[config.mk]
export PLATFORM = ihp-sg13g2
export DESIGN_NAME = fifo_wr_arbiter_flat
export DESIGN_NICKNAME = d
export VERILOG_FILES = /design/src/rtl/fifo_wr_arbiter_pkg.sv /design/src/rtl/fifo_wr_arbiter_if.sv /design/src/rtl/fifo_wr_arbiter_rr_pick.sv /design/src/rtl/fifo_wr_arbiter.sv /design/src/flat_wrapper.sv
export SDC_FILE = /design/constraint.sdc
export NUM_CORES = 1
export LEC_CHECK = 0
export BUFFER_PORTS_ARGS = -buffer_cell sg13g2_buf_2
export CORE_AREA = 18 18 81 84
export DETAILED_ROUTE_END_ITERATION = 10
export DIE_AREA = 0 0 99 102
export PLACE_DENSITY = 0.69
export SLEW_MARGIN = 0
export SYNTH_ARGS = -nofsm -noshare
export SYNTH_HDL_FRONTEND = slang
export SYNTH_SLANG_ARGS = --single-unit
[constraint.sdc]
create_clock -name clk -period 1.17 [get_ports clk]
set_input_delay 0.234 -clock clk [delete_from_list [all_inputs] [get_ports clk]]
set_output_delay 0.234 -clock clk [all_outputs]
set_load 0.02 [all_outputs]
[src/rtl/fifo_wr_arbiter_pkg.sv]
// Shared types and helpers for the FIFO write-port arbiter.
// Holds the arbiter state encoding and the index-width helper.
package fifo_arb_pkg;

  typedef enum logic {
    IDLE  = 1'b0,
    GRANT = 1'b1
  } arb_state_e;

  localparam int DEFAULT_MAX_BURST = 4;

  // An index into a single-entry set still needs one bit to exist as a signal.
  function automatic int idx_w(input int n);
    return (n > 1) ? $clog2(n) : 1;
  endfunction

endpackage

[src/rtl/fifo_wr_arbiter_if.sv]
// Requester/FIFO-side signal bundle for the write-port arbiter.
// slave is the arbiter's view; master is the view of whatever drives it.
interface fifo_wr_arbiter_if
  import fifo_arb_pkg::*;
#(
  parameter int NUM_SRC    = 4,
  parameter int DATA_WIDTH = 8,
  parameter int SRC_W      = idx_w(NUM_SRC)
);

  logic [NUM_SRC-1:0]            i_src_valid;
  logic [NUM_SRC*DATA_WIDTH-1:0] i_src_data;
  logic [NUM_SRC-1:0]            o_src_ready;
  logic                          o_fifo_valid;
  logic [DATA_WIDTH-1:0]         o_fifo_data;
  logic                          i_fifo_ready;
  logic                          i_fifo_almostfull;
  logic [SRC_W-1:0]              o_grant;
  logic                          o_busy;

  modport slave (
    input  i_src_valid,
    input  i_src_data,
    input  i_fifo_ready,
    input  i_fifo_almostfull,
    output o_src_ready,
    output o_fifo_valid,
    output o_fifo_data,
    output o_grant,
    output o_busy
  );

  modport master (
    output i_src_valid,
    output i_src_data,
    output i_fifo_ready,
    output i_fifo_almostfull,
    input  o_src_ready,
    input  o_fifo_valid,
    input  o_fifo_data,
    input  o_grant,
    input  o_busy
  );

endinterface

[src/rtl/fifo_wr_arbiter_rr_pick.sv]
// Rotating-priority selector: first requesting index at or above the
// pointer, wrapping modulo N. Purely combinational.
module rr_pick
  import fifo_arb_pkg::*;
#(
  parameter int N  = 4,
  parameter int IW = idx_w(N)
) (
  input  logic [N-1:0]  i_req,
  input  logic [IW-1:0] i_ptr,
  output logic [IW-1:0] o_idx,
  output logic          o_found
);

  // Scan offsets from farthest to nearest so the nearest hit wins.
  always_comb begin : pick_scan
    int            w_k;
    logic [IW-1:0] w_kk;
    o_found = 1'b0;
    o_idx   = '0;
    w_k     = 0;
    w_kk    = '0;
    for (int off = N - 1; off >= 0; off--) begin
      w_k = int'(i_ptr) + off;
      if (w_k >= N) begin
        w_k = w_k - N;
      end
      w_kk = IW'(w_k);
      if (i_req[w_kk]) begin
        o_found = 1'b1;
        o_idx   = w_kk;
      end
    end
  end

endmodule

[src/rtl/fifo_wr_arbiter.sv]
// Round-robin, burst-limited arbiter sharing one FIFO write port among
// NUM_SRC streaming requesters, throttled by the FIFO ready/almost-full flags.
module fifo_wr_arbiter
  import fifo_arb_pkg::*;
#(
  parameter int NUM_SRC    = 4,
  parameter int DATA_WIDTH = 8,
  parameter int MAX_BURST  = DEFAULT_MAX_BURST
) (
  input  logic              clk,
  input  logic              reset_n,
  fifo_wr_arbiter_if.slave  bus
);

  localparam int SRC_W = idx_w(NUM_SRC);
  localparam int CNT_W = $clog2(MAX_BURST + 1);

  arb_state_e        r_state;
  arb_state_e        w_state_next;
  logic [SRC_W-1:0]  r_grant;
  logic [SRC_W-1:0]  w_grant_next;
  logic [SRC_W-1:0]  r_rr_ptr;
  logic [SRC_W-1:0]  w_rr_ptr_next;
  logic [CNT_W-1:0]  r_beat_cnt;
  logic [CNT_W-1:0]  w_beat_cnt_next;

  logic [DATA_WIDTH-1:0] w_src_data [NUM_SRC];
  logic                  w_cur_valid;
  logic                  w_beat;
  logic                  w_last_beat;
  logic                  w_release;
  logic [SRC_W-1:0]      w_ptr_after;
  logic [SRC_W-1:0]      w_pick_ptr;
  logic [SRC_W-1:0]      w_pick_idx;
  logic                  w_pick_found;

  logic [NUM_SRC-1:0]    w_src_ready;
  logic                  w_fifo_valid;
  logic [DATA_WIDTH-1:0] w_fifo_data;
  logic                  w_busy;

  genvar gi;
  generate
    for (gi = 0; gi < NUM_SRC; gi++) begin : g_slice
      assign w_src_data[gi] = bus.i_src_data[gi*DATA_WIDTH +: DATA_WIDTH];
    end
  endgenerate

  assign w_cur_valid = bus.i_src_valid[r_grant];
  assign w_beat      = (r_state == GRANT) && w_cur_valid && bus.i_fifo_ready;
  assign w_last_beat = (r_beat_cnt == CNT_W'(MAX_BURST - 1));
  assign w_release   = (r_state == GRANT) &&
                       ((w_beat && (w_last_beat || bus.i_fifo_almostfull)) || !w_cur_valid);

  // Wrap at NUM_SRC-1 explicitly so non-power-of-two source counts stay in range.
  assign w_ptr_after = (r_grant == SRC_W'(NUM_SRC - 1)) ? '0 : r_grant + SRC_W'(1);
  assign w_pick_ptr  = (r_state == GRANT) ? w_ptr_after : r_rr_ptr;

  rr_pick #(
    .N  (NUM_SRC),
    .IW (SRC_W)
  ) u_rr_pick (
    .i_req   (bus.i_src_valid),
    .i_ptr   (w_pick_ptr),
    .o_idx   (w_pick_idx),
    .o_found (w_pick_found)
  );

  always_ff @(posedge clk or negedge reset_n) begin
    if (!reset_n) begin
      r_state    <= IDLE;
      r_grant    <= '0;
      r_rr_ptr   <= '0;
      r_beat_cnt <= '0;
    end else begin
      r_state    <= w_state_next;
      r_grant    <= w_grant_next;
      r_rr_ptr   <= w_rr_ptr_next;
      r_beat_cnt <= w_beat_cnt_next;
    end
  end

  always_comb begin
    w_state_next    = r_state;
    w_grant_next    = r_grant;
    w_rr_ptr_next   = r_rr_ptr;
    w_beat_cnt_next = r_beat_cnt;
    case (r_state)
      IDLE: begin
        if (w_pick_found) begin
          w_state_next    = GRANT;
          w_grant_next    = w_pick_idx;
          w_beat_cnt_next = '0;
        end
      end
      GRANT: begin
        if (w_release) begin
          // Hand over in the same cycle so back-to-back grants have no bubble.
          w_rr_ptr_next   = w_ptr_after;
          w_beat_cnt_next = '0;
          if (w_pick_found) begin
            w_grant_next = w_pick_idx;
          end else begin
            w_state_next = IDLE;
          end
        end else if (w_beat) begin
          w_beat_cnt_next = r_beat_cnt + CNT_W'(1);
        end
      end
      default: begin
        w_state_next = IDLE;
      end
    endcase
  end

  always_comb begin
    w_src_ready  = '0;
    w_fifo_valid = 1'b0;
    w_fifo_data  = '0;
    w_busy       = 1'b0;
    if (r_state == GRANT) begin
      w_fifo_valid         = w_cur_valid;
      w_fifo_data          = w_src_data[r_grant];
      w_src_ready[r_grant] = bus.i_fifo_ready;
      w_busy               = 1'b1;
    end
  end

  assign bus.o_src_ready  = w_src_ready;
  assign bus.o_fifo_valid = w_fifo_valid;
  assign bus.o_fifo_data  = w_fifo_data;
  assign bus.o_grant      = r_grant;
  assign bus.o_busy       = w_busy;

  // Requesters must hold valid and data steady until accepted.
  generate
    for (gi = 0; gi < NUM_SRC; gi++) begin : g_src_contract
      a_hold : assert property (@(posedge clk) disable iff (!reset_n)
        (bus.i_src_valid[gi] && !w_src_ready[gi]) |=>
          (bus.i_src_valid[gi] && $stable(w_src_data[gi])));
    end
  endgenerate

  a_ready_onehot : assert property (@(posedge clk) disable iff (!reset_n)
    $onehot0(w_src_ready));

endmodule
[src/flat_wrapper.sv]
// flat-port wrapper written by rule: the top's interface ports become plain ports
module fifo_wr_arbiter_flat import fifo_arb_pkg::*;
#(
  parameter int NUM_SRC    = 4,
  parameter int DATA_WIDTH = 8,
  parameter int MAX_BURST  = DEFAULT_MAX_BURST
)
  (clk, reset_n, bus_i_src_valid, bus_i_src_data, bus_i_fifo_ready, bus_i_fifo_almostfull, bus_o_src_ready, bus_o_fifo_valid, bus_o_fifo_data, bus_o_grant, bus_o_busy);
  fifo_wr_arbiter_if #(.NUM_SRC(NUM_SRC), .DATA_WIDTH(DATA_WIDTH)) bus_i ();
  input  logic clk;
  input  logic reset_n;
  input wire logic [$bits(bus_i.i_src_valid)-1:0] bus_i_src_valid;
  input wire logic [$bits(bus_i.i_src_data)-1:0] bus_i_src_data;
  input wire logic [$bits(bus_i.i_fifo_ready)-1:0] bus_i_fifo_ready;
  input wire logic [$bits(bus_i.i_fifo_almostfull)-1:0] bus_i_fifo_almostfull;
  output wire logic [$bits(bus_i.o_src_ready)-1:0] bus_o_src_ready;
  output wire logic [$bits(bus_i.o_fifo_valid)-1:0] bus_o_fifo_valid;
  output wire logic [$bits(bus_i.o_fifo_data)-1:0] bus_o_fifo_data;
  output wire logic [$bits(bus_i.o_grant)-1:0] bus_o_grant;
  output wire logic [$bits(bus_i.o_busy)-1:0] bus_o_busy;
  assign bus_i.i_src_valid = bus_i_src_valid;
  assign bus_i.i_src_data = bus_i_src_data;
  assign bus_i.i_fifo_ready = bus_i_fifo_ready;
  assign bus_i.i_fifo_almostfull = bus_i_fifo_almostfull;
  assign bus_o_src_ready = bus_i.o_src_ready;
  assign bus_o_fifo_valid = bus_i.o_fifo_valid;
  assign bus_o_fifo_data = bus_i.o_fifo_data;
  assign bus_o_grant = bus_i.o_grant;
  assign bus_o_busy = bus_i.o_busy;
  fifo_wr_arbiter #(.NUM_SRC(NUM_SRC), .DATA_WIDTH(DATA_WIDTH), .MAX_BURST(MAX_BURST)) u_core (.clk(clk), .reset_n(reset_n), .bus(bus_i));
endmodule
[ihp-sg13g2_excerpts/config.mk]
# From ihp-sg13g2/config.mk (excerpt)
# The design's config.mk overrides what is set with ?=.
export DONT_USE_CELLS += \
sg13g2_lgcp_1 \
sg13g2_sighold \
sg13g2_slgcp_1 \
sg13g2_dfrbp_2
export MIN_ROUTING_LAYER    ?= Metal2
export MAX_ROUTING_LAYER    ?= Metal5
[ihp-sg13g2_excerpts/tech.lef]
# From ihp-sg13g2/lef/sg13g2_tech.lef (excerpt)
LAYER Metal2
  TYPE ROUTING ;
  DIRECTION VERTICAL ;
  PITCH 0.48 ;
  WIDTH 0.20 ;
END Metal2
LAYER Metal3
  TYPE ROUTING ;
  DIRECTION HORIZONTAL ;
  PITCH 0.42 ;
  WIDTH 0.20 ;
END Metal3
LAYER Metal4
  TYPE ROUTING ;
  DIRECTION VERTICAL ;
  PITCH 0.48 ;
  WIDTH 0.20 ;
END Metal4
LAYER Metal5
  TYPE ROUTING ;
  DIRECTION HORIZONTAL ;
  PITCH 0.42 ;
  WIDTH 0.20 ;
END Metal5
# From ihp-sg13g2/lef/sg13g2_stdcell.lef (excerpt)
SITE CoreSite
  CLASS CORE ;
  SIZE 0.48 BY 3.78 ;
END CoreSite
[ihp-sg13g2_excerpts/setRC.tcl]
# From ihp-sg13g2/setRC.tcl (excerpt)
# Resistance in kohm and capacitance in pF, per um of wire. Final timing uses extracted values instead.
set_layer_rc -layer Metal2 -resistance 2.53519E-03 -capacitance 1.69121E-04
set_layer_rc -layer Metal3 -resistance 1.54329E-03 -capacitance 1.82832E-04
set_layer_rc -layer Metal4 -resistance 6.31424E-04 -capacitance 1.66454E-04
set_layer_rc -layer Metal5 -resistance 6.84051E-04 -capacitance 8.57431E-05
set_wire_rc -signal -resistance 2.07259E-03 -capacitance 1.73072E-04
set_wire_rc -clock -resistance 2.48603E-03 -capacitance 1.44812E-04
[ihp-sg13g2_excerpts/cells.lib]
/* Excerpt of the cell library that the flow read, with its values unchanged. Cells: for some kinds
   of gate, the type with the most total area after synthesis (run 1). It also covers part of the
   worst setup path after layout (run 1). Delay tables are given for some arcs of that path, cut to
   the rows and columns near its slews and loads. Of an arc's conditions, only those that set its
   delay on the path are kept. The other tables are samples, cut to their first index points. Other
   cells, attributes and tables are omitted. */
/* ihp-sg13g2/lib/sg13g2_stdcell_typ_1p20V_25C.lib */
library (sg13g2_stdcell_typ_1p20V_25C) {
  delay_model : table_lookup;
  capacitive_load_unit (1,pf);
  leakage_power_unit : "1pW";
  time_unit : "1ns";
  voltage_unit : "1V";
  nom_temperature : 25;
  nom_voltage : 1.2;
  operating_conditions (sg13g2_stdcell_typ_1p20V_25C) {
    process : 1;
    temperature : 25;
    voltage : 1.2;
  }
  power_lut_template (POWER_7x7ds1) {
    variable_1 : input_transition_time;
    variable_2 : total_output_net_capacitance;
  }
  lu_table_template (TIMING_DELAY_7x7ds1) {
    variable_1 : input_net_transition;
    variable_2 : total_output_net_capacitance;
  }
  power_lut_template (passive_POWER_7x1ds1) {
    variable_1 : input_transition_time;
  }
  cell (sg13g2_a21oi_2) {
    area : 14.5152;
    pin (Y) {
      direction : "output";
      function : "!((A1*A2)+B1)";
      timing () {
        related_pin : "A1";
        timing_sense : negative_unate;
        timing_type : combinational;
        cell_rise (TIMING_DELAY_7x7ds1) {
          index_1 ("0.0966, 0.174");
          index_2 ("0.001, 0.0468");
          values ( \
            "0.0672979, 0.210893", \
            "0.0802396, 0.238021" \
          );
        }
      }
    }
    pin (A1) {
      direction : "input";
      capacitance : 0.00581304;
    }
    pin (A2) {
      direction : "input";
      capacitance : 0.00608028;
    }
    pin (B1) {
      direction : "input";
      capacitance : 0.00564011;
    }
  }
  cell (sg13g2_a221oi_1) {
    area : 14.5152;
    pin (Y) {
      direction : "output";
      function : "!((A1*A2)+(B1*B2)+C1)";
      timing () {
        related_pin : "B2";
        timing_sense : negative_unate;
        timing_type : combinational;
        when : "(A1 * !A2 * B1 * !C1)";
        cell_rise (TIMING_DELAY_7x7ds1) {
          index_1 ("0.0186, 0.0966, 0.174");
          index_2 ("0.001, 0.0234, 0.039");
          values ( \
            "0.107336, 0.3069, 0.444153", \
            "0.136267, 0.33759, 0.475176", \
            "0.157489, 0.364341, 0.502094" \
          );
        }
      }
    }
    pin (A1) {
      direction : "input";
      capacitance : 0.00296655;
    }
    pin (A2) {
      direction : "input";
      capacitance : 0.00300247;
    }
    pin (B1) {
      direction : "input";
      capacitance : 0.00292453;
    }
    pin (B2) {
      direction : "input";
      capacitance : 0.00302059;
    }
    pin (C1) {
      direction : "input";
      capacitance : 0.0028559;
    }
  }
  cell (sg13g2_and2_1) {
    area : 9.072;
    cell_leakage_power : 137.61;
    pin (X) {
      direction : "output";
      function : "(A*B)";
    }
    pin (A) {
      direction : "input";
      capacitance : 0.00254256;
    }
    pin (B) {
      direction : "input";
      capacitance : 0.00253612;
    }
  }
  cell (sg13g2_buf_2) {
    area : 9.072;
    pin (X) {
      direction : "output";
      function : "A";
      timing () {
        related_pin : "A";
        timing_sense : positive_unate;
        timing_type : combinational;
        cell_fall (TIMING_DELAY_7x7ds1) {
          index_1 ("0.0186, 0.0966");
          index_2 ("0.001, 0.0468, 0.078");
          values ( \
            "0.0610477, 0.122568, 0.157706", \
            "0.0973287, 0.160149, 0.195372" \
          );
        }
      }
    }
    pin (A) {
      direction : "input";
      capacitance : 0.00261926;
    }
  }
  cell (sg13g2_dfrbpq_1) {
    area : 48.9888;
    cell_leakage_power : 510.516;
    pin (Q) {
      direction : "output";
      function : "IQ";
    }
    pin (CLK) {
      direction : "input";
      capacitance : 0.00276968;
      internal_power () {
        rise_power (passive_POWER_7x1ds1) {
          index_1 ("0.0186, 0.0966");
          values ( \
            "0.0110468, 0.0106605" \
          );
        }
      }
    }
    pin (D) {
      direction : "input";
      capacitance : 0.00141962;
    }
    pin (RESET_B) {
      direction : "input";
      capacitance : 0.00508666;
    }
    ff (IQ,IQN) {
      clear : "RESET_B'";
      clocked_on : "CLK";
      next_state : "D";
    }
  }
  cell (sg13g2_dfrbpq_2) {
    area : 50.8032;
    pin (Q) {
      direction : "output";
      function : "IQ";
      timing () {
        related_pin : "CLK";
        timing_sense : non_unate;
        timing_type : rising_edge;
        cell_fall (TIMING_DELAY_7x7ds1) {
          index_1 ("0.0186, 0.0966");
          index_2 ("0.001, 0.0468, 0.078");
          values ( \
            "0.166796, 0.229169, 0.264228", \
            "0.204373, 0.266674, 0.301771" \
          );
        }
      }
    }
    pin (CLK) {
      direction : "input";
      capacitance : 0.00277906;
    }
    pin (D) {
      direction : "input";
      capacitance : 0.00142328;
    }
    pin (RESET_B) {
      direction : "input";
      capacitance : 0.00513072;
    }
    ff (IQ,IQN) {
      clear : "RESET_B'";
      clocked_on : "CLK";
      next_state : "D";
    }
  }
  cell (sg13g2_mux2_1) {
    area : 18.144;
    pin (X) {
      direction : "output";
      function : "(!S*A0)+(S*A1)";
      timing () {
        related_pin : "A0";
        timing_sense : positive_unate;
        timing_type : combinational;
        cell_rise (TIMING_DELAY_7x7ds1) {
          index_1 ("0.0966, 0.174");
          index_2 ("0.001, 0.0234");
          values ( \
            "0.112718, 0.182556", \
            "0.136505, 0.207222" \
          );
        }
      }
      timing () {
        related_pin : "S";
        timing_sense : negative_unate;
        timing_type : combinational;
        when : "(A0 * !A1)";
        cell_fall (TIMING_DELAY_7x7ds1) {
          index_1 ("0.0186, 0.0966");
          index_2 ("0.001, 0.0234");
          values ( \
            "0.138607, 0.204684", \
            "0.171992, 0.237997" \
          );
        }
      }
    }
    pin (A0) {
      direction : "input";
      capacitance : 0.00278055;
    }
    pin (A1) {
      direction : "input";
      capacitance : 0.00288461;
    }
    pin (S) {
      direction : "input";
      capacitance : 0.00505031;
    }
  }
  cell (sg13g2_mux4_1) {
    area : 38.1024;
    cell_leakage_power : 464.975;
    pin (X) {
      direction : "output";
      function : "(A0*(!S0*!S1))+(A1*(S0*!S1))+(A2*(!S0*S1))+(A3*(S0*S1))";
      internal_power () {
        related_pin : "S1";
        rise_power (POWER_7x7ds1) {
          index_1 ("0.0186, 0.0966");
          index_2 ("0.001, 0.0234");
          values ( \
            "0.00743647, 0.00773567", \
            "0.00772987, 0.00809227" \
          );
        }
      }
    }
    pin (A0) {
      direction : "input";
      capacitance : 0.0027824;
    }
    pin (A1) {
      direction : "input";
      capacitance : 0.00275974;
    }
    pin (A2) {
      direction : "input";
      capacitance : 0.00278105;
    }
    pin (A3) {
      direction : "input";
      capacitance : 0.00284281;
    }
    pin (S0) {
      direction : "input";
      capacitance : 0.00824878;
    }
    pin (S1) {
      direction : "input";
      capacitance : 0.00501805;
    }
  }
  cell (sg13g2_xnor2_1) {
    area : 14.5152;
    pin (Y) {
      direction : "output";
      function : "!(A^B)";
      timing () {
        related_pin : "B";
        timing_sense : positive_unate;
        timing_type : combinational;
        when : "A";
        cell_fall (TIMING_DELAY_7x7ds1) {
          index_1 ("0.0186, 0.0966, 0.174");
          index_2 ("0.001, 0.0234, 0.039");
          values ( \
            "0.0719399, 0.16319, 0.226812", \
            "0.103958, 0.197621, 0.261463", \
            "0.124748, 0.219568, 0.283388" \
          );
        }
      }
    }
    pin (A) {
      direction : "input";
      capacitance : 0.00562179;
    }
    pin (B) {
      direction : "input";
      capacitance : 0.00508831;
    }
  }
}
Use of the excerpt's cells after synthesis (run 1)
Instances and area
  dfrbpq_1: count 8, total area 391.9 um^2
  mux4_1: count 9, total area 342.9 um^2
  and2_1: count 10, total area 90.7 um^2
  mux2_1: count 3, total area 54.4 um^2
  a221oi_1: count 3, total area 43.5 um^2
  xnor2_1: count 1, total area 14.5 um^2
  other types (18): count 67, total area 625.9 um^2
  total: count 101, total area 1563.9 um^2

Slew, load and delay along the final worst setup path (run 1)
Extracted parasitics: loads include the wires, and delays are computed at the effective capacitance, not at the whole load.
Start of the path
  path type: reg-to-reg
  launch clock arrival: 0.1492 ns
Arc by arc
  dfrbpq_2: timing arc CLK -> Q, edge in and out rise -> fall, wire delay to the input 0.0000 ns, slew at the input 0.0476 ns, fanout 5, output load 0.0385 pF, cell delay 0.2312 ns
  buf_2: timing arc A -> X, edge in and out fall -> fall, wire delay to the input 0.0006 ns, slew at the input 0.0717 ns, fanout 2, output load 0.0104 pF, cell delay 0.0986 ns
  xnor2_1: timing arc B -> Y, edge in and out fall -> fall, wire delay to the input 0.0001 ns, slew at the input 0.0300 ns, fanout 2, output load 0.0140 pF, cell delay 0.1299 ns
  a21oi_2: timing arc A1 -> Y, edge in and out fall -> rise, wire delay to the input 0.0002 ns, slew at the input 0.1021 ns, fanout 1, output load 0.0068 pF, cell delay 0.0864 ns
  mux2_1: timing arc S -> X, edge in and out rise -> fall, wire delay to the input 0.0001 ns, slew at the input 0.0588 ns, fanout 1, output load 0.0051 pF, cell delay 0.1679 ns
  a221oi_1: timing arc B2 -> Y, edge in and out fall -> rise, wire delay to the input 0.0001 ns, slew at the input 0.0405 ns, fanout 1, output load 0.0070 pF, cell delay 0.1695 ns
  mux2_1: timing arc A0 -> X, edge in and out rise -> rise, wire delay to the input 0.0001 ns, slew at the input 0.1532 ns, fanout 1, output load 0.0065 pF, cell delay 0.1473 ns
End of the path
  arrival: 1.1811 ns
  required time: 1.2030 ns
  slack: 0.0219 ns

==> results.md, run 1 <==
* Initial core utilization at between 30 and 40%
* Max-fanout violation count at 0
* Avg WL per Cell at 25.8 µm
* Mapped Avg Cell Area at approximately 15 µm²
* Minimum hold slack at 0.283 ns
* Largest cells by area after synthesis: dfrbpq_1 (25%), mux4_1 (22%), and2_1 (5.8%), o21ai_1 (5.8%), nand2_1 (4.2%)
* Vias/cell at 5.81
* Flip-flop and latch area at a little under 400 µm²
* Area of the multi-input gates at between 0.001 and 0.0015 mm²
* Vias in the first global route at 983
* Leak at 0.129 µW
* Non-filler cells, final at 170
* Relative slew slack at 92.5%
* Pre-Repair DR Iteration Count at 4
* Synth warnings at 1
* Worst path cell trace: buf_2 > xnor2_1 > a21oi_2 > mux2_1 > a221oi_1 > mux2_1
* Final ANT Viol Nets at 0
* Detail Placement HPWL at 3680 µm
* Filler Cell Count at 222
* Worst-skew pair later-pin latency at 0.15 ns
* Fmax achieved at slightly below 0.9 GHz
* Crit. Startpoint: u_core.bus.o_grant[0]
* Post-synthesis sequential area ratio at approximately 25%
* Crit Path Category: register to register
* Cell variety after synth at 24
* Share of layout cells above drive strength 1 at between 40% and 50%
* Post-Synthesis Cell Area at 0.00156 mm²
* Worst Skew at 0.00538 ns
* CTS Buf Count at 3
* Hold Startpoint: u_core.r_beat_cnt[2]
* Cell count after synthesis at 101
* Critical path's top delay family: multiplexers
* Sink Count at 8
* N_taps at 0
* Outcome: complete, no violations
* CP Depth at 6
* Rows at 17
* Prevailing post-synth register cell: dfrbpq_1
* Worst min-delay path class: register to register
* Global-route wire length before repair at around 6700 µm
* WP data required at 1.20 ns
* Post-route clock period utilization at 98.1%
* CTS tree: built
* Total gr overflow at 0
* Clock buffer depth at 2
* Worst slew pin tran at 0.189 ns
* Initial antenna violation count at 0
* WL final at 4390 µm
* Final non-filler cell area at 0.00223 mm²
* Pwr Density at between 900 and 1000 mW/mm²
* H-Tree Level Count at 1
* Largest net degree at the start of global routing at 9
* DR WL Metal3 at approximately 2300 µm
* Final setup fails at 0
* Die width at 99 µm
* Hold endpoint: u_core.r_beat_cnt[2]
* Die area at just over 0.01 mm²
* Worst VDD drop at about 7.5 mV
* Flip-flop and latch count after synthesis at 8
* WP buf/inv at 1
* Hold path cells at 1
* Crit path launch type: register
* Area Overhead vs Synth at 42.8%
* ANT cells at 0
* IO Port Bufs at 55
* Max-slew violation count at 0
* CTS clk-pin slew, worst paths at 0.05 ns
* Setup crit end kind: register
* Routed via count at 987
* Core area at 0.00401 mm²
* Metal2 wire length at 2000 µm
* Max cap viols at 0
* Slowest-stage cell, CP: dfrbpq_2
* Fin util at around 56%
* GR Util All Layers at under 10%
* Flop2flop setup slack at 0.02 ns
* Residual DRC count at 0
* Final net count at 212
* Max incr delay on CP at 0.23 ns
* Area post-placement at 0.00203 mm²
* Clock Tree Root: buf_2
* RSZ-0062 raised after global routing: yes
* CP most frequent cell: mux2_1
* Signal arrival time at the worst endpoint at approximately 1.2 ns
* Yosys top cell by area: dfrbpq_1
* Critical path fanouts, max at 5
* WL Metal4 at 114 µm
* R2R Path Start: u_core.bus.o_grant[0]
* Fin crit period at 1.15 ns
* R2R cell count at 6
* Synth Net Count at 141
* Final hold vios at 0
* Routability cong. at between 0.6 and 0.7
* Initial drt markers at 64
* Placed Cells at 159
* Synth top area share at between 20% and 30%
* Most frequent cells after synthesis: and2_1 (10), o21ai_1 (10), mux4_1 (9), nand2_1 (9)
* Crit Reg-Reg Endpoint: u_core.bus.o_grant[0]
* I/O pin count at 56
* Die Ht at around 100 µm
==> cell type report <==
| class | instances | share of cell area [%] |
|---|---|---|
| Inverter | 9 | 2.27 |
| Clock buffer | 3 | 1.22 |
| Sequential cell | 8 | 17.8 |
| Multi-Input combinational cell | 78 | 46.0 |
| Timing Repair Buffer | 72 | 32.7 |
==> flip-flops by register name (all words and copies together) (netlist names) <==
signal	count
u_core.bus.o_grant	2
u_core.r_beat_cnt	3
u_core.r_rr_ptr	2
u_core.r_state	1
==> logic make-up after synthesis <==
| kind of cell | after synthesis | synth area share (%) |
|---|---|---|
| buf+inv | 15 | 9.86 |
| flops | 8 | 25.1 |
| xor+xnor | 1 | 0.928 |
| simple gates | 43 | 24.1 |
| compound gates | 22 | 14.6 |
| mux | 12 | 25.4 |
==> how the worst max path moves through the flow <==
stage	end	slack, ns
global placement	u_core.bus.o_grant[0]	0.04
detailed placement	u_core.bus.o_grant[0]	0.04
global route	u_core.bus.o_grant[0]	-0.04
CTS	bus_o_fifo_data[2]	-0.005
floorplan	bus_o_fifo_data[0]	0.04
finish	u_core.bus.o_grant[0]	0.02
==> report_power, final <==
part / switching (µW) / internal (µW)
Combinational: 621 / 899
Sequential: 103 / 504
Clock: 53.1 / 50.5
Total: 778 / 1450
==> metrics by stage <==
step	power [µW]	TNS, ns	worst slack [ns]
6_report	2230	0	0.0219
5_1_grt	2360	-0.126	-0.0390
4_1_cts	2020	-0.00547	-0.00547
3_5_place_dp	1880	0	0.0418
3_3_place_gp	1860	0	0.0364
2_1_floorplan	1590	0	0.0370
==> layout by cell type (no fill, tap or decap), types with 4 or more instances in the layout <==
cell	n
buf_2	61
and2_1	10
o21ai_1	10
mux4_1	9
buf_1	9
inv_1	8
nand2_1	8
nor2b_1	6
nor2_1	5
dfrbpq_1	5
nor3_1	4
buf_8	4
==> layer usage <==
metal | vias up | global-route usage (%) | part of all wire [%]
Metal5 | - | 0 | 0
Metal1 | 518 | - | -
Metal4 | 0 | 0 | 2.6
Metal2 | 439 | 13.5 | 46
Metal3 | 30 | 11.0 | 52
==> repair_timing <==
item                                    4_1_cts  5_1_grt
resized for setup                             7       11
endpoints found under the setup margin       11       13
hold buffers                                  0        0
setup buffers                                 0        8
pin swaps                                     0        3
==> worst reg2reg max path, stage delays in order, from the launching register on <==
cell,delay [ns]
dfrbpq_2,0.23
buf_2,0.10
xnor2_1,0.13
a21oi_2,0.09
mux2_1,0.17
a221oi_1,0.17
mux2_1,0.15
No activity file was read; power rests on OpenSTA's default activity.
==> inputs of run 2 (changes only) <==
Settings changed: CELL_PAD_IN_SITES_DETAIL_PLACEMENT from default to 1, CELL_PAD_IN_SITES_GLOBAL_PLACEMENT from default to 2, CORE_AREA 18 18 81 84 to default, CORE_UTILIZATION from default to 27, DIE_AREA 0 0 99 102 to default, PLACE_DENSITY 0.69 to 0.79.
==> run 2 against run 1 <==
The flow now finishes with violations (setup timing). Final area grew 7.5%. Clock skew fell by 0.0031 ns. Total power grew 13%. Worst setup slack got worse by 0.030 ns. Sequential cell count stayed put. Cell count up 2.4%. Global-route usage shrank 0.44 points. Clock-buffer cell count stayed put. Hold slack improved by 0.0015 ns. Sequential power fell by 2%. Critical path type is now register to output pin. Non-clock buffer count is 4 higher. Maximum frequency is 2.6% lower.
==> results.md, run 2 (same netlist as run 1, synthesis figures left out) <==
* Final ANT Viol Nets at 0
* Die Ht at 111 µm
* Initial antenna violation count at 0
* Final net count at 216
* Filler Cell Count at 409
* IO Port Bufs at 55
* Crit Path Category: register to output pin
* Max-slew violation count at 0
* WP data required at between 0.9 and 1 ns
* CTS clk-pin slew, worst paths at 0.04 ns
* Final worst setup slack at -0.00825 ns
* RSZ-0062 raised after global routing: yes
* Setup crit end kind: output pin
* CTS tree: built
* Combinational fraction of design power at between 70% and 80%
* Post-route clock period utilization at 101%
* Pre-Repair DR Iteration Count at 4
* Global-route wire length before repair at 7730 µm
* Flip-flop and latch area at 397 µm²
* Signal arrival time at the worst endpoint at about 0.94 ns
* Share of layout cells above drive strength 1 at between 40% and 50%
* Fin util at 44.1%
* ANT cells at 0
* GR Util All Layers at 5.66%
* Initial drt markers at slightly below 90
* Int Pwr at 1680 µW
* Max-fanout violation count at 0
* Residual DRC count at 0
* Core area at 0.00545 mm²
* Avg WL per Cell at 28.7 µm
* N_taps at 0
* Max reg flops at 3
* Worst VDD drop at 8.03 mV
* Area Overhead vs Synth at 53.5%
* Largest net degree at the start of global routing at 9
* Area post-placement at 0.00208 mm²
* Detail Placement HPWL at between 4000 and 5000 µm
* Worst min-delay path class: register to register
* Relative slew slack at between 90 and 100%
* H-Tree Level Count at 1
* Rows at 19
* Vias/cell at 5.66
* Switching part of the total at 33.3%
* Pwr Density at 1050 mW/mm²
* Worst Skew at 0.00228 ns
* Final hold vios at 0
* CTS Buf Count at 3
* Max cap viols at 0
* Final non-filler cell area at 0.00240 mm²
* Clock Tree Root: buf_4
* Fmax achieved at 0.849 GHz
* Routed via count at 984
* WL final at 4990 µm
* I/O pin count at 56
* Vias in the first global route at 1111
* Crit path launch type: register
* Area of the multi-input gates at 0.00103 mm²
* Routability cong. at ~0.5
* Die area at 0.0123 mm²
* Clock buffer depth at 2
* Die width at 111 µm
* Worst-skew pair later-pin latency at roughly 0.16 ns
* Clk pwr share at 6.1%
* Commonest cells after routing, fill and taps aside: buf_2 (52), buf_1 (11), and2_1 (10), o21ai_1 (10)
* Sw Pwr at 837 µW
* Sequential power share at 23.6%
* Total gr overflow at 0
* Outcome: complete, but fails checks
* Biggest register: u_core.r_beat_cnt
* Hold_buf cts at 0
* Initial core utilization at 28.7%
* Leak at about 0.19 µW
* Most common cell after layout, fill and taps aside: buf_2
* Sink Count at 8
* Worst slew pin tran at 0.208 ns
* Failing checks: setup timing
* Final setup fails at 1
* Fin crit period at 1.18 ns
* Critical path fanouts, max at 8
run 2: area by class of cell:
type | count | share of cell area, %
multi-input combinational | 78 | 42.7
sequential | 8 | 16.6
timing repair buffer | 76 | 36.8
inverter | 9 | 2.12
clock buffer | 3 | 1.81
run 2: metrics by stage:
| step | hold WS (ns) | worst slack (ns) | total power [µW] | setup TNS, ns | cells |
|---|---|---|---|---|---|
| floorplan | 0.254 | 0.0370 | 1590 | 0 | 101 |
| global placement | 0.268 | 0.0372 | 1920 | 0 | 163 |
| detailed placement | 0.282 | -0.0133 | 1950 | -0.0133 | 164 |
| CTS | 0.293 | -0.0138 | 2340 | -0.0326 | 168 |
| global route | 0.300 | -0.0583 | 2660 | -0.353 | 174 |
| finish | 0.284 | -0.00825 | 2510 | -0.00825 | 174 |
run 2: repair_timing:
action,4_1_cts,5_1_grt
setup buffers,1,6
gates resized for setup,18,8
endpoints found under the setup margin,12,12
pin swaps,2,1
gates cloned,0,0
run 2: routing by layer:
metal	global-route usage, %	routed length, µm	vias up
Metal1	-	-	527
Metal3	7.77	1850	8
Metal5	0	0	-
Metal2	15.7	3080	449
Metal4	0.233	56	0
run 2: worst paths after layout:
kind | from | end | slack [ns] | cells past startpoint
worst max-delay path | u_core.bus.o_grant[0] | bus_o_fifo_data[0] | -0.008 | 5
worst min-delay path | u_core.r_beat_cnt[2] | u_core.r_beat_cnt[2] | 0.28 | 1
worst max register to register | u_core.bus.o_grant[1] | u_core.bus.o_grant[1] | 0.06 | 5
worst min register to register | u_core.r_beat_cnt[2] | u_core.r_beat_cnt[2] | 0.28 | 1
max in group asynchronous | reset_n | u_core.r_state | 0.81 | 1
min in group asynchronous | reset_n | u_core.r_beat_cnt[0] | 0.34 | 1
run 2: power by group through the flow:
stage          combinational [µW]  sequential [µW]  clock, µW
4_1_cts                      1580              596        161
6_report                     1760              594        154
5_1_grt                      1880              611        174
2_1_floorplan                1010              576          0
3_3_place_gp                 1340              580          0
3_5_place_dp                 1370              585          0
run 2: worst max-delay path: stages, from the launching register on:
cell      delay (ns)
dfrbpq_2        0.21
buf_8           0.08
buf_16          0.08
mux4_1          0.23
and2_1          0.10
buf_8           0.08
